File: config.mk
export PLATFORM = asap7
export DESIGN_NAME = alu_core
export DESIGN_NICKNAME = d
export VERILOG_FILES = /design/src/rtl/alu_core.sv
export SDC_FILE = /design/constraint.sdc
export NUM_CORES = 1
export LEC_CHECK = 0
export BUFFER_PORTS_ARGS = -buffer_cell BUFx2_ASAP7_75t_R
export CORE_UTILIZATION = 35
export CORNER = BC
export CTS_BUF_LIST = BUFx8_ASAP7_75t_R
export DETAILED_ROUTE_END_ITERATION = 10
export GPL_TIMING_DRIVEN = 0
export PLACE_DENSITY_LB_ADDON = 0.12
export SYNTH_ARGS = -nofsm -noshare
export SYNTH_HDL_FRONTEND = slang
export SYNTH_SLANG_ARGS = --single-unit
File: constraint.sdc
# times in ps, capacitances in fF
create_clock -name clk -period 515 [get_ports clk]
set_input_delay 103 -clock clk [delete_from_list [all_inputs] [get_ports clk]]
set_output_delay 103 -clock clk [all_outputs]
set_load 2 [all_outputs]
File: src/rtl/alu_core.sv
// alu_core: sequenced ALU datapath with a registered result and NZCV flags.
//
// Ports
//   clk          rising-edge clock
//   rst          synchronous active-high reset
//   start        issue request, sampled only while busy is low
//   alu_control  4-bit operation code
//   op_a, op_b   operands, captured at issue
//   result       registered result, held until the next completion
//   flags        registered {N,Z,C,V}
//   busy         multiply in flight; start is ignored
//   done         one-cycle completion pulse
//
// Operation codes
//   0 ADCS, 1 ADD, 2 SBCS, 3 SUBS, 4 RSBS, 5 MULS, 6 ANDS, 7 ORRS, 8 CMP.
//   Codes 9-15 load a zero result, hold the flags and complete in one cycle.
//
// Build option
//   ALU_FAST_MUL_EN  When defined, MULS is a single-cycle combinational
//                    multiply and busy is never raised. When undefined, MULS
//                    uses an iterative shift-add unit with latency WIDTH+1.

module alu_core #(
  parameter int unsigned WIDTH = 32
) (
  input  logic             clk,
  input  logic             rst,
  input  logic             start,
  input  logic [3:0]       alu_control,
  input  logic [WIDTH-1:0] op_a,
  input  logic [WIDTH-1:0] op_b,
  output logic [WIDTH-1:0] result,
  output logic [3:0]       flags,
  output logic             busy,
  output logic             done
);

  localparam logic [3:0] OP_ADCS = 4'd0;
  localparam logic [3:0] OP_ADD  = 4'd1;
  localparam logic [3:0] OP_SBCS = 4'd2;
  localparam logic [3:0] OP_SUBS = 4'd3;
  localparam logic [3:0] OP_RSBS = 4'd4;
  localparam logic [3:0] OP_MULS = 4'd5;
  localparam logic [3:0] OP_ANDS = 4'd6;
  localparam logic [3:0] OP_ORRS = 4'd7;
  localparam logic [3:0] OP_CMP  = 4'd8;

  // {N,Z} for a given result value.
  function automatic logic [1:0] nz_of(input logic [WIDTH-1:0] v);
    return {v[WIDTH-1], v == '0};
  endfunction

  logic [WIDTH-1:0] result_q;
  logic [3:0]       flags_q;
  logic             done_q;

  logic [WIDTH-1:0] add_x;
  logic [WIDTH-1:0] add_y;
  logic             add_cin;
  logic [WIDTH:0]   sum;
  logic             ovf;
  logic [WIDTH-1:0] res_d;
  logic [3:0]       flags_d;

`ifdef ALU_FAST_MUL_EN
  logic [WIDTH-1:0] prod;
  assign prod = op_a * op_b;
`endif

  // Every add/subtract goes through one WIDTH+1 adder: subtraction adds the
  // inverted subtrahend with carry-in, so C=1 means no borrow and V compares
  // the signs of the actual adder inputs.
  always_comb begin
    add_x   = op_a;
    add_y   = op_b;
    add_cin = 1'b0;
    case (alu_control)
      OP_ADCS: add_cin = flags_q[1];
      OP_SBCS: begin
        add_y   = ~op_b;
        add_cin = flags_q[1];
      end
      OP_SUBS, OP_CMP: begin
        add_y   = ~op_b;
        add_cin = 1'b1;
      end
      OP_RSBS: begin
        add_x   = op_b;
        add_y   = ~op_a;
        add_cin = 1'b1;
      end
      default: ;
    endcase
    sum = {1'b0, add_x} + {1'b0, add_y} + {{WIDTH{1'b0}}, add_cin};
    ovf = (add_x[WIDTH-1] == add_y[WIDTH-1]) && (sum[WIDTH-1] != add_x[WIDTH-1]);

    res_d   = '0;
    flags_d = flags_q;
    case (alu_control)
      OP_ADCS, OP_SBCS, OP_SUBS, OP_RSBS, OP_CMP: begin
        res_d   = sum[WIDTH-1:0];
        flags_d = {nz_of(sum[WIDTH-1:0]), sum[WIDTH], ovf};
      end
      OP_ADD: res_d = sum[WIDTH-1:0];
      OP_ANDS: begin
        res_d   = op_a & op_b;
        flags_d = {nz_of(op_a & op_b), flags_q[1:0]};
      end
      OP_ORRS: begin
        res_d   = op_a | op_b;
        flags_d = {nz_of(op_a | op_b), flags_q[1:0]};
      end
`ifdef ALU_FAST_MUL_EN
      OP_MULS: begin
        res_d   = prod;
        flags_d = {nz_of(prod), flags_q[1:0]};
      end
`endif
      default: ;
    endcase
  end

`ifdef ALU_FAST_MUL_EN

  always_ff @(posedge clk) begin
    if (rst) begin
      result_q <= '0;
      flags_q  <= '0;
      done_q   <= 1'b0;
    end else begin
      done_q <= 1'b0;
      if (start) begin
        result_q <= res_d;
        flags_q  <= flags_d;
        done_q   <= 1'b1;
      end
    end
  end

  assign busy = 1'b0;

`else

  typedef enum logic {IDLE, MUL} state_e;

  localparam int unsigned    CW       = $clog2(WIDTH);
  localparam logic [CW-1:0]  CNT_LAST = CW'(WIDTH - 1);

  state_e           state_q;
  logic [WIDTH-1:0] mcand_q;
  logic [WIDTH-1:0] mplier_q;
  logic [WIDTH-1:0] acc_q;
  logic [WIDTH-1:0] acc_d;
  logic [CW-1:0]    cnt_q;

  assign acc_d = mplier_q[0] ? acc_q + mcand_q : acc_q;

  always_ff @(posedge clk) begin
    if (rst) begin
      state_q  <= IDLE;
      result_q <= '0;
      flags_q  <= '0;
      done_q   <= 1'b0;
      mcand_q  <= '0;
      mplier_q <= '0;
      acc_q    <= '0;
      cnt_q    <= '0;
    end else begin
      done_q <= 1'b0;
      case (state_q)
        IDLE: begin
          if (start) begin
            if (alu_control == OP_MULS) begin
              state_q  <= MUL;
              mcand_q  <= op_a;
              mplier_q <= op_b;
              acc_q    <= '0;
              cnt_q    <= '0;
            end else begin
              result_q <= res_d;
              flags_q  <= flags_d;
              done_q   <= 1'b1;
            end
          end
        end
        MUL: begin
          acc_q    <= acc_d;
          mcand_q  <= mcand_q << 1;
          mplier_q <= mplier_q >> 1;
          cnt_q    <= cnt_q + 1'b1;
          // Last iteration commits the freshly accumulated value directly.
          if (cnt_q == CNT_LAST) begin
            state_q  <= IDLE;
            cnt_q    <= '0;
            result_q <= acc_d;
            flags_q  <= {nz_of(acc_d), flags_q[1:0]};
            done_q   <= 1'b1;
          end
        end
        default: state_q <= IDLE;
      endcase
    end
  end

  assign busy = (state_q == MUL);

`endif

  assign result = result_q;
  assign flags  = flags_q;
  assign done   = done_q;

endmodule

==> run summary, run 1 <==
IO Port Bufs: 80
Initial Util: 0.353
Fillers: 3,825
Reg power frac: 0.300
site row count: 101
Design Area, Final: 284 um^2
die width: 29.5 um
post-detailed-route count of antenna-violating nets: 0
Final min period: 512 ps
Final period util: 0.994
ys flop type: DFFHQNx1
IO Pins: 109
diodes inserted: 0
clock skew: 4.65 ps
die area: 868 um^2
WL/cell: 3.80 um
vias per std cell: 9.20
WL final: 9.87 mm
Warnings, synthesis: 1
Final Non-Filler Cells: 2,601
GRT Util Overall: 0.132
Post-synth ARST share: 0
dpl cells: 2,556
layout cell share with drive strength beyond 1: 0.461
Register Area: 40.5 um^2
Switching Share: 0.384
Synth top area share: 0.154
Top Layer Used: M6
first-pass GRT wire length: 13.6 mm
DP HPWL: 8.05 mm
Vias: 23,900
CTS tree: built
largest cells by area after synthesis: DFFHQNx1 (15%), AOI211x1 (6.8%), XNOR2x2 (6.4%)
CP max FO: 10
final net count: 2,409
status: complete, no violations
RD Place Congestion: 0.657
Iter 0 DRT Violations: 611
Crit. End Element: flip-flop
Max-slew headroom: 0.736
library cells used by synthesis: 49
Min Hold Slack: 37.9 ps
CTS clk-pin slew, worst paths: 14 ps
top cell type by total area after synthesis: DFFHQNx1
worst setup path start: alu_control[0]
sequential fraction of the synthesis area: 0.154
maximum VDD drop: 0.00204 V
Setup Crit Path Kind: primary input to flip-flop
depth of the CTS H-tree: 4
clock root cell: BUFx8
R2R Path Start: flags[1]$_SDFFE_PP0P_
Avg Cell Area, Syn: 0.119 um^2
combinational share of power: 0.456
vias in the first global route: 20,300
Die Span Y: 29.5 um
Worst Tran Pin Value: 84.4 ps
CTS buffer count: 17
Longest Clk Path Bufs: 2
cts hold-fix bufs: 0
Routed M2 length: 3.72 mm
Finished Core Util: 0.380
FF+latch count, synth: 139
fin. max-slew vios: 0
first-pass detailed-route iteration total: 5
Area Overhead vs Synth: 7.77%
Finish-stage setup viols: 0
P_int: 0.913 mW
HP Class: flip-flop to flip-flop
largest net degree at the start of global routing: 29
Worst setup SP type: primary input
Sinks on Clock Net: 139
cells after synthesis: 2,223
leak pwr: 188 nW
GRT overflow: 0
DRC: 0
Power Dens Cells: 5220 nW/um^2
area occupied by multi-input gates: 200 um^2
Post-Syn Area: 264 um^2
Core Region: 748 um^2
Placement Cell Area: 278 um^2
worst skew pair latency: 51 ps
Fin. Hold Viols: 0
Synth top cells by count: BUFx2 (195), INVx1 (180), AO21x1 (170)
HP Start: mplier_q[23]$_SDFFE_PP0P_
Tot Pwr: 1.48 mW
Clock power frac: 0.244
Mapped Nets: 2,297
Max Clk Rate: 1950 MHz
M3 wire length: 4.95 mm
Net Switching: 0.570 mW
most common cell in the netlist: BUFx2
routed wire length on M4: 909 um
worst path arrival time: 554 ps
max_cap viols: 0
Req. time, crit path: 557 ps
==> worst paths after layout <==
kind         cells after the start  slack, ps                         to
max                             19          3      flags[2]$_SDFFE_PP0P_
min                              1         38  mplier_q[22]$_SDFFE_PP0P_
max reg2reg                     18         85      flags[2]$_SDFFE_PP0P_
min reg2reg                      1         38  mplier_q[22]$_SDFFE_PP0P_
==> through the flow <==
| stage | TNS [ps] | setup WS [ps] |
|---|---|---|
| final | 0 | 3.22 |
| after global routing | -1.24 | -1.24 |
| after CTS | 0 | 0.216 |
| after detailed placement | -1129 | -120 |
| after global placement | -1170 | -122 |
| after floorplan | -16.5 | -16.5 |
==> logic make-up after synthesis <==
| group | Yosys count | share of synthesized area |
|---|---|---|
| flip-flops | 139 | 0.154 |
| AO/OA/AOI/OAI | 787 | 0.385 |
| AND/OR/NAND/NOR | 706 | 0.254 |
| adder cells (fa/ha/maj) | 51 | 0.0262 |
| XOR/XNOR | 152 | 0.0925 |
| buffers and inverters | 388 | 0.0891 |
==> worst max-delay path, stage by stage <==
cell and delay, ps:
BUFx3 15, OA21x2 26, OR3x2 35, AND2x6 25, AO221x1 29, FAx1 26, INVx1 16, FAx1 20
INVx1 12, AND3x1 19, OA31x2 19, AO221x2 33, AO21x2 27, BUFx6f 15, XNOR2x2 24, AND3x1 22
AND5x2 30, AND5x2 30, AO31x2 16
==> metal layers <==
layer	GRT usage	vias up
M6	0	0
M4	0.0296	218
M2	0.299	13600
M1	-	8405
M7	0	-
M3	0.285	1743
M5	0.0261	10
==> cell usage in the layout, fill, tap and decap left out, types with 34 or more instances in the layout <==
cell,n
OA211x2,141
NOR2x1,77
INVx1,180
NAND2x1,125
AO21x1,169
XOR2x2,44
AND4x1,37
AND3x1,73
BUFx2,265
AOI211x1,103
AND2x2,136
OAI21x1,34
OR2x2,55
MAJx2,48
OR4x1,49
DFFHQNx1,139
OA21x2,102
OR3x1,70
XNOR2x2,106
==> layout make-up <==
type | instances | share of cell area
Buffer | 200 | 0.0559
Clock buffer | 17 | 0.0105
Clock inverter | 15 | 0.00651
Inverter | 180 | 0.0277
Multi-Input combinational cell | 1697 | 0.704
Sequential cell | 139 | 0.142
Tap cell | 253 | 0.0259
Timing Repair Buffer | 100 | 0.0271
==> power groups by stage <==
stage / registers, mW / logic (mW) / clock network (mW)
finish: 0.445 / 0.677 / 0.362
global route: 0.445 / 0.693 / 0.378
CTS: 0.445 / 0.665 / 0.365
detailed placement: 0.458 / 0.658 / 0
global placement: 0.458 / 0.657 / 0
floorplan: 0.455 / 0.532 / 0
==> repair_timing <==
action | in CTS | in global routing
resized for setup | 8 | 9
endpoints found under the setup margin | 9 | 4
gates cloned | 0 | 1
setup buffers | 12 | 8
pin swaps | 10 | 14
==> flip-flops by register name, indices dropped and copies added, names as in the netlist <==
signal	count
flags	4
result	32
cnt_q	5
busy	1
acc_q	32
done	1
mcand_q	32
mplier_q	32
Power figures use the tool's default switching activity.
==> run 2, diff against run 1 <==
CORE_MARGIN = 1.5   (was default)
MAX_ROUTING_LAYER = M5   (was default)
==> run 2 against run 1 <==
Setup slack worse by 9.2 ps. Die area is 6.9% higher. Combinational power is 0.6% higher. Critical path type unchanged. Clock skew is 0.36 ps higher. Clock power is 1% lower. Sequential share of layout area hardly changed. Total power hardly changed. Register-to-register slack hardly changed. Global-route usage is 2.8 points higher. Highest routed layer is now M5. The run now ends with setup timing unresolved. Wire length is 0.85% higher. Count of clock-buffer cells in the layout is 1 higher.
==> run summary, run 2 (synthesis gave the netlist of run 1 again) <==
Design Area, Final: 284 um^2 (-0.18%)
depth of the CTS H-tree: 4 (unchanged)
RD Place Congestion: 0.732 (+11%)
WL/cell: 3.83 um (+0.89%)
vias per std cell: 9.21 (+0.13%)
Area Overhead vs Synth: 7.57%
HP Class: flip-flop to flip-flop
largest net degree at the start of global routing: 23 (-21%)
Finish-stage setup viols: 2 (+2)
diodes inserted: 0 (unchanged)
site row count: 101 (unchanged)
fin. max-slew vios: 0 (unchanged)
Max-slew headroom: 0.755 (+0.0188)
vias in the first global route: 20,400 (+0.37%)
Setup Crit Path Kind: primary input to flip-flop
routed wire length on M4: 880 um (-3.2%)
Final period util: 1.01 (+0.0179)
Fillers: 3,830 (+0.13%)
CTS tree: built
WL final: 9.96 mm (+0.85%)
Longest Clk Path Bufs: 2 (unchanged)
maximum VDD drop: 0.00247 V (+21%)
leading cell type in the layout, fill and taps excluded: BUFx2
CTS buffer count: 17 (unchanged)
Routed M2 length: 3.81 mm (+2.5%)
TNS Setup: -8.66 ps (-8.66 ps)
Worst setup SP type: primary input
Min Hold Slack: 37.3 ps (-0.601 ps)
GRT overflow: 0 (unchanged)
Initial Util: 0.353 (unchanged)
Vias: 23,900 (+0.088%)
DRC: 0 (unchanged)
Final min period: 521 ps (+9.20 ps)
first-pass detailed-route iteration total: 4 (-1)
commonest non-fill, non-tap cells in the layout: BUFx2 (265), INVx1 (179), AO21x1 (169)
Core Region: 748 um^2 (unchanged)
layout cell share with drive strength beyond 1: 0.462 (+0.000623)
Max Clk Rate: 1920 MHz (-1.8%)
Crit. End Element: flip-flop
final worst setup slack: -5.98 ps (-9.20 ps)
post-detailed-route count of antenna-violating nets: 0 (unchanged)
worst skew pair latency: 52 ps (about the same)
clock skew: 5.01 ps (+0.361 ps)
dpl ws: -122 ps (-1.48 ps)
leak pwr: 187 nW (-0.23%)
Placement Cell Area: 278 um^2 (unchanged)
M3 wire length: 5.01 mm (+1.3%)
Sinks on Clock Net: 139 (unchanged)
GRT Util Overall: 0.161 (+0.0284)
status: finished, violations left
IO Port Bufs: 80 (unchanged)
final net count: 2,409 (unchanged)
die width: 30.5 um (+3.4%)
Fin. Hold Viols: 0 (unchanged)
Iter 0 DRT Violations: 522 (-15%)
cts hold-fix bufs: 0 (unchanged)
CTS clk-pin slew, worst paths: 14 ps (about the same)
violated checks: setup timing
DP HPWL: 8.10 mm (+0.57%)
IO Pins: 109 (unchanged)
worst path arrival time: 562 ps (+9 ps)
die area: 928 um^2 (+6.9%)
Die Span Y: 30.5 um (+3.4%)
Worst Tran Pin Value: 78.4 ps (-6.02 ps)
max_cap viols: 0 (unchanged)
Req. time, crit path: 556 ps (about the same)
Top Layer Used: M5
Power Dens Cells: 5220 nW/um^2 (+0.17%)
first-pass GRT wire length: 13.7 mm (+0.43%)
clock root cell: BUFx8
CP max FO: 19 (+9)
==> run 2: cell type report <==
| cell class | instances | area [um^2] | area share |
|---|---|---|---|
| Clock inverter | 13 | 1.17 | 0.00411 |
| Tap cell | 253 | 7.38 | 0.0260 |
| Multi-Input combinational cell | 1696 | 200 | 0.705 |
| Inverter | 180 | 7.89 | 0.0278 |
| Sequential cell | 139 | 40.5 | 0.143 |
| Buffer | 200 | 15.8 | 0.0556 |
| Clock buffer | 18 | 3.15 | 0.0111 |
| Timing Repair Buffer | 101 | 7.77 | 0.0274 |
==> run 2: power by group <==
group	switching (mW)	internal, mW
registers	0.0130	0.432
logic	0.369	0.312
clock network	0.183	0.174
total	0.565	0.918
==> run 2: timing repair <==
action | in CTS | in global routing
resized for setup | 9 | 4
endpoints found under the setup margin | 9 | 4
setup buffers | 10 | 11
pin swaps | 10 | 10
endpoints found under the hold margin | 0 | 0
==> run 2: stage by stage <==
step           std cells  power [mW]   util
4_1_cts             2592        1.47  0.378
3_3_place_gp        2556        1.12  0.371
2_1_floorplan       2223       0.987      -
3_5_place_dp        2556        1.12  0.371
5_1_grt             2600        1.51  0.380
6_report            2600        1.48  0.380
==> run 2: final timing paths <==
kind	from	end	slack [ps]	cells past startpoint
hold / removal	mplier_q[24]$_SDFFE_PP0P_	mplier_q[23]$_SDFFE_PP0P_	37	1
setup / recovery	alu_control[1]	flags[2]$_SDFFE_PP0P_	-6	22
hold reg to reg	mplier_q[24]$_SDFFE_PP0P_	mplier_q[23]$_SDFFE_PP0P_	37	1
setup reg to reg	flags[1]$_SDFFE_PP0P_	flags[2]$_SDFFE_PP0P_	86	18
==> run 2: routing by layer <==
layer | up-vias | GRT usage
M4 | 210 | 0.0286
M7 | - | -
M5 | 0 | 0.0235
M6 | 0 | -
M1 | 8403 | -
M2 | 13600 | 0.279
M3 | 1704 | 0.265
==> run 2: worst max-delay path, cell delays in order <==
cell,delay [ps]
BUFx2,15
BUFx12f,17
NOR2x2,9
AND3x1,16
BUFx6f,15
BUFx12f,14
AND2x2,23
AO21x1,18
FAx1,26
INVx1,16
FAx1,18
INVx1,12
AND3x1,18
OA31x2,19
AO221x2,34
AO21x2,27
BUFx3,16
XNOR2x2,25
AND3x1,21
AND5x2,30
AND5x2,30
AO31x2,16
==> run 3, diff against run 2 <==
CTS_BUF_LIST = BUFx8_ASAP7_75t_R BUFx16f_ASAP7_75t_R   (was BUFx8_ASAP7_75t_R)
==> run 3 against run 2 <==
The flow still finishes with violations (setup timing). Critical path depth fell by 1. Count of clock-buffer cells in the layout grew 4. Hold slack got worse by 1.2 ps. Utilization up 0.35 points. Wire length is essentially flat. Sequential share of layout area is 0.13 points lower. First-iteration DRC count decreased by 2.5%. Global-route usage is essentially flat. Critical path type unchanged. Highest routed layer unchanged.
==> run summary, run 3 (synthesis gave the netlist of run 1 again) <==
layout cell share with drive strength beyond 1: 0.460 (-0.00154)
Crit. End Element: flip-flop
Tot Pwr: 1.73 mW (+16%)
vias in the first global route: 20,400 (-0.015%)
peak per-stage delay on the critical path: 34 ps (about the same)
Area Overhead vs Synth: 8.56%
CTS tree: built
Max Clk Rate: 1940 MHz (+0.87%)
Vias: 23,800 (-0.62%)
HP Class: flip-flop to flip-flop
vias per std cell: 9.16 (-0.50%)
TNS Setup: -1.50 ps (+7.16 ps)
Die Span Y: 30.5 um (unchanged)
leak pwr: 190 nW (+1.7%)
WL final: 9.97 mm (about the same)
Final min period: 516 ps (-4.48 ps)
status: finished, violations left
dpl ws: -122 ps (unchanged)
Worst setup SP type: primary input
post-detailed-route count of antenna-violating nets: 0 (unchanged)
CTS clk-pin slew, worst paths: 11 ps (-3 ps)
fin. max-slew vios: 0 (unchanged)
die width: 30.5 um (unchanged)
Max-slew headroom: 0.733 (-0.0220)
cts hold-fix bufs: 0 (unchanged)
DP HPWL: 8.10 mm (unchanged)
final worst setup slack: -1.50 ps (+4.48 ps)
first-pass detailed-route iteration total: 6 (+2)
Finish-stage setup viols: 1 (-1)
DRC: 0 (unchanged)
max_cap viols: 0 (unchanged)
Setup Crit Path Kind: primary input to flip-flop
first-pass GRT wire length: 13.7 mm (about the same)
IO Port Bufs: 80 (unchanged)
site row count: 101 (unchanged)
violated checks: setup timing
leading cell type in the layout, fill and taps excluded: BUFx2
area occupied by multi-input gates: 200 um^2 (-0.17%)
Req. time, crit path: 564 ps (+7 ps)
diodes inserted: 0 (unchanged)
Initial Util: 0.353 (unchanged)
worst path cell trace: BUFx12f -> BUFx2 -> BUFx2 -> OR2x2 -> OA21x2 -> OAI21x1 -> AO21x1 -> FAx1 -> INVx1 -> FAx1 -> INVx1 -> AND3x1 -> OA31x2 -> AO221x2 -> BUFx3 -> AO211x2 -> AND3x2 -> OA211x2 -> AND5x2 -> AND5x2 -> AO31x2
Iter 0 DRT Violations: 509 (-2.5%)
Core Region: 748 um^2 (unchanged)
slowest CP cell: BUFx2
HP Start: mplier_q[24]$_SDFFE_PP0P_
Longest Clk Path Bufs: 2 (unchanged)
worst skew pair latency: 63 ps (+11 ps)
Fillers: 3,811 (-0.50%)
die area: 928 um^2 (unchanged)
IO Pins: 109 (unchanged)
maximum VDD drop: 0.00292 V (+18%)
Finished Core Util: 0.383 (+0.00349)
final net count: 2,406 (-0.12%)
Fin. Hold Viols: 0 (unchanged)
dpl cells: 2,556 (unchanged)
Register Area: 40.5 um^2 (unchanged)
worst setup path start: alu_control[3]
clock root cell: BUFx8
clock skew: 7.86 ps (+2.85 ps)
GRT Util Overall: 0.161 (about the same)
RD Place Congestion: 0.732 (unchanged)
Final period util: 1.00 (-0.00870)
CTS buffer count: 17 (unchanged)
Sinks on Clock Net: 139 (unchanged)
Final Non-Filler Cells: 2,597 (-0.12%)
largest net degree at the start of global routing: 23 (unchanged)
commonest non-fill, non-tap cells in the layout: BUFx2 (267), INVx1 (179), AO21x1 (169)
Worst Tran Pin Value: 85.4 ps (+7.03 ps)
WL/cell: 3.84 um (+0.21%)
R2R Path Start: flags[1]$_SDFFE_PP0P_
depth of the CTS H-tree: 4 (unchanged)
worst path arrival time: 565 ps (+3 ps)
CP max FO: 10 (-9)
Power Dens Cells: 6020 nW/um^2 (+15%)
GRT overflow: 0 (unchanged)
==> run 3: cell count changes in the layout (fill, tap and decap cells not counted), moves of 2 or more <==
cell / delta
INVx4: -4
BUFx3: -4
BUFx8: -16
BUFx16f: +20
BUFx2: +2
==> run 3: final timing paths <==
kind	end	slack, ps	cells after the start
worst max-delay path	flags[2]$_SDFFE_PP0P_	-1	21
worst min-delay path	mplier_q[23]$_SDFFE_PP0P_	36	1
worst max register to register	flags[2]$_SDFFE_PP0P_	84	18
worst min register to register	mplier_q[23]$_SDFFE_PP0P_	36	1
==> run 3: repair_timing <==
item | CTS | global route
setup endpoints to repair | 9 | 4
setup buffers | 9 | 7
pin swaps | 10 | 5
resized for setup | 8 | 1
==> run 3: layout make-up <==
type                            count  area share
Timing Repair Buffer               96      0.0255
Multi-Input combinational cell   1696       0.698
Clock buffer                       22      0.0236
Clock inverter                      9     0.00285
Inverter                          180      0.0275
Buffer                            202      0.0556
Sequential cell                   139       0.141
Tap cell                          253      0.0257
==> run 3: where the power goes <==
part           switching [mW]  internal [mW]
logic                   0.368          0.310
clock network           0.214          0.387
registers              0.0130          0.434
==> run 3: stage by stage <==
| step | hold WS, ps | instance area, um^2 |
|---|---|---|
| finish | 36.2 | 287 |
| global route | 36.0 | 287 |
| CTS | 34.2 | 286 |
| detailed placement | 39.2 | 278 |
| global placement | 39.3 | 278 |
| floorplan | 38.1 | 265 |
==> run 3: worst max-delay path: cells and delay by family <==
family          cells  cell delay, ps
simple gates        5             132
fa+ha+maj           2              38
compound gates      8             162
buf+inv             6             116
==> run 3: metal layers <==
layer  GRT usage  share of wire  vias up  wire length, um
M1             -              -     8396                -
M2         0.279           0.38    13600             3810
M3         0.265           0.50     1640             5020
M4        0.0280          0.088      201              876
M5        0.0245          0.026        0              257
M6             -              0        0                0
M7             -              0        -                0
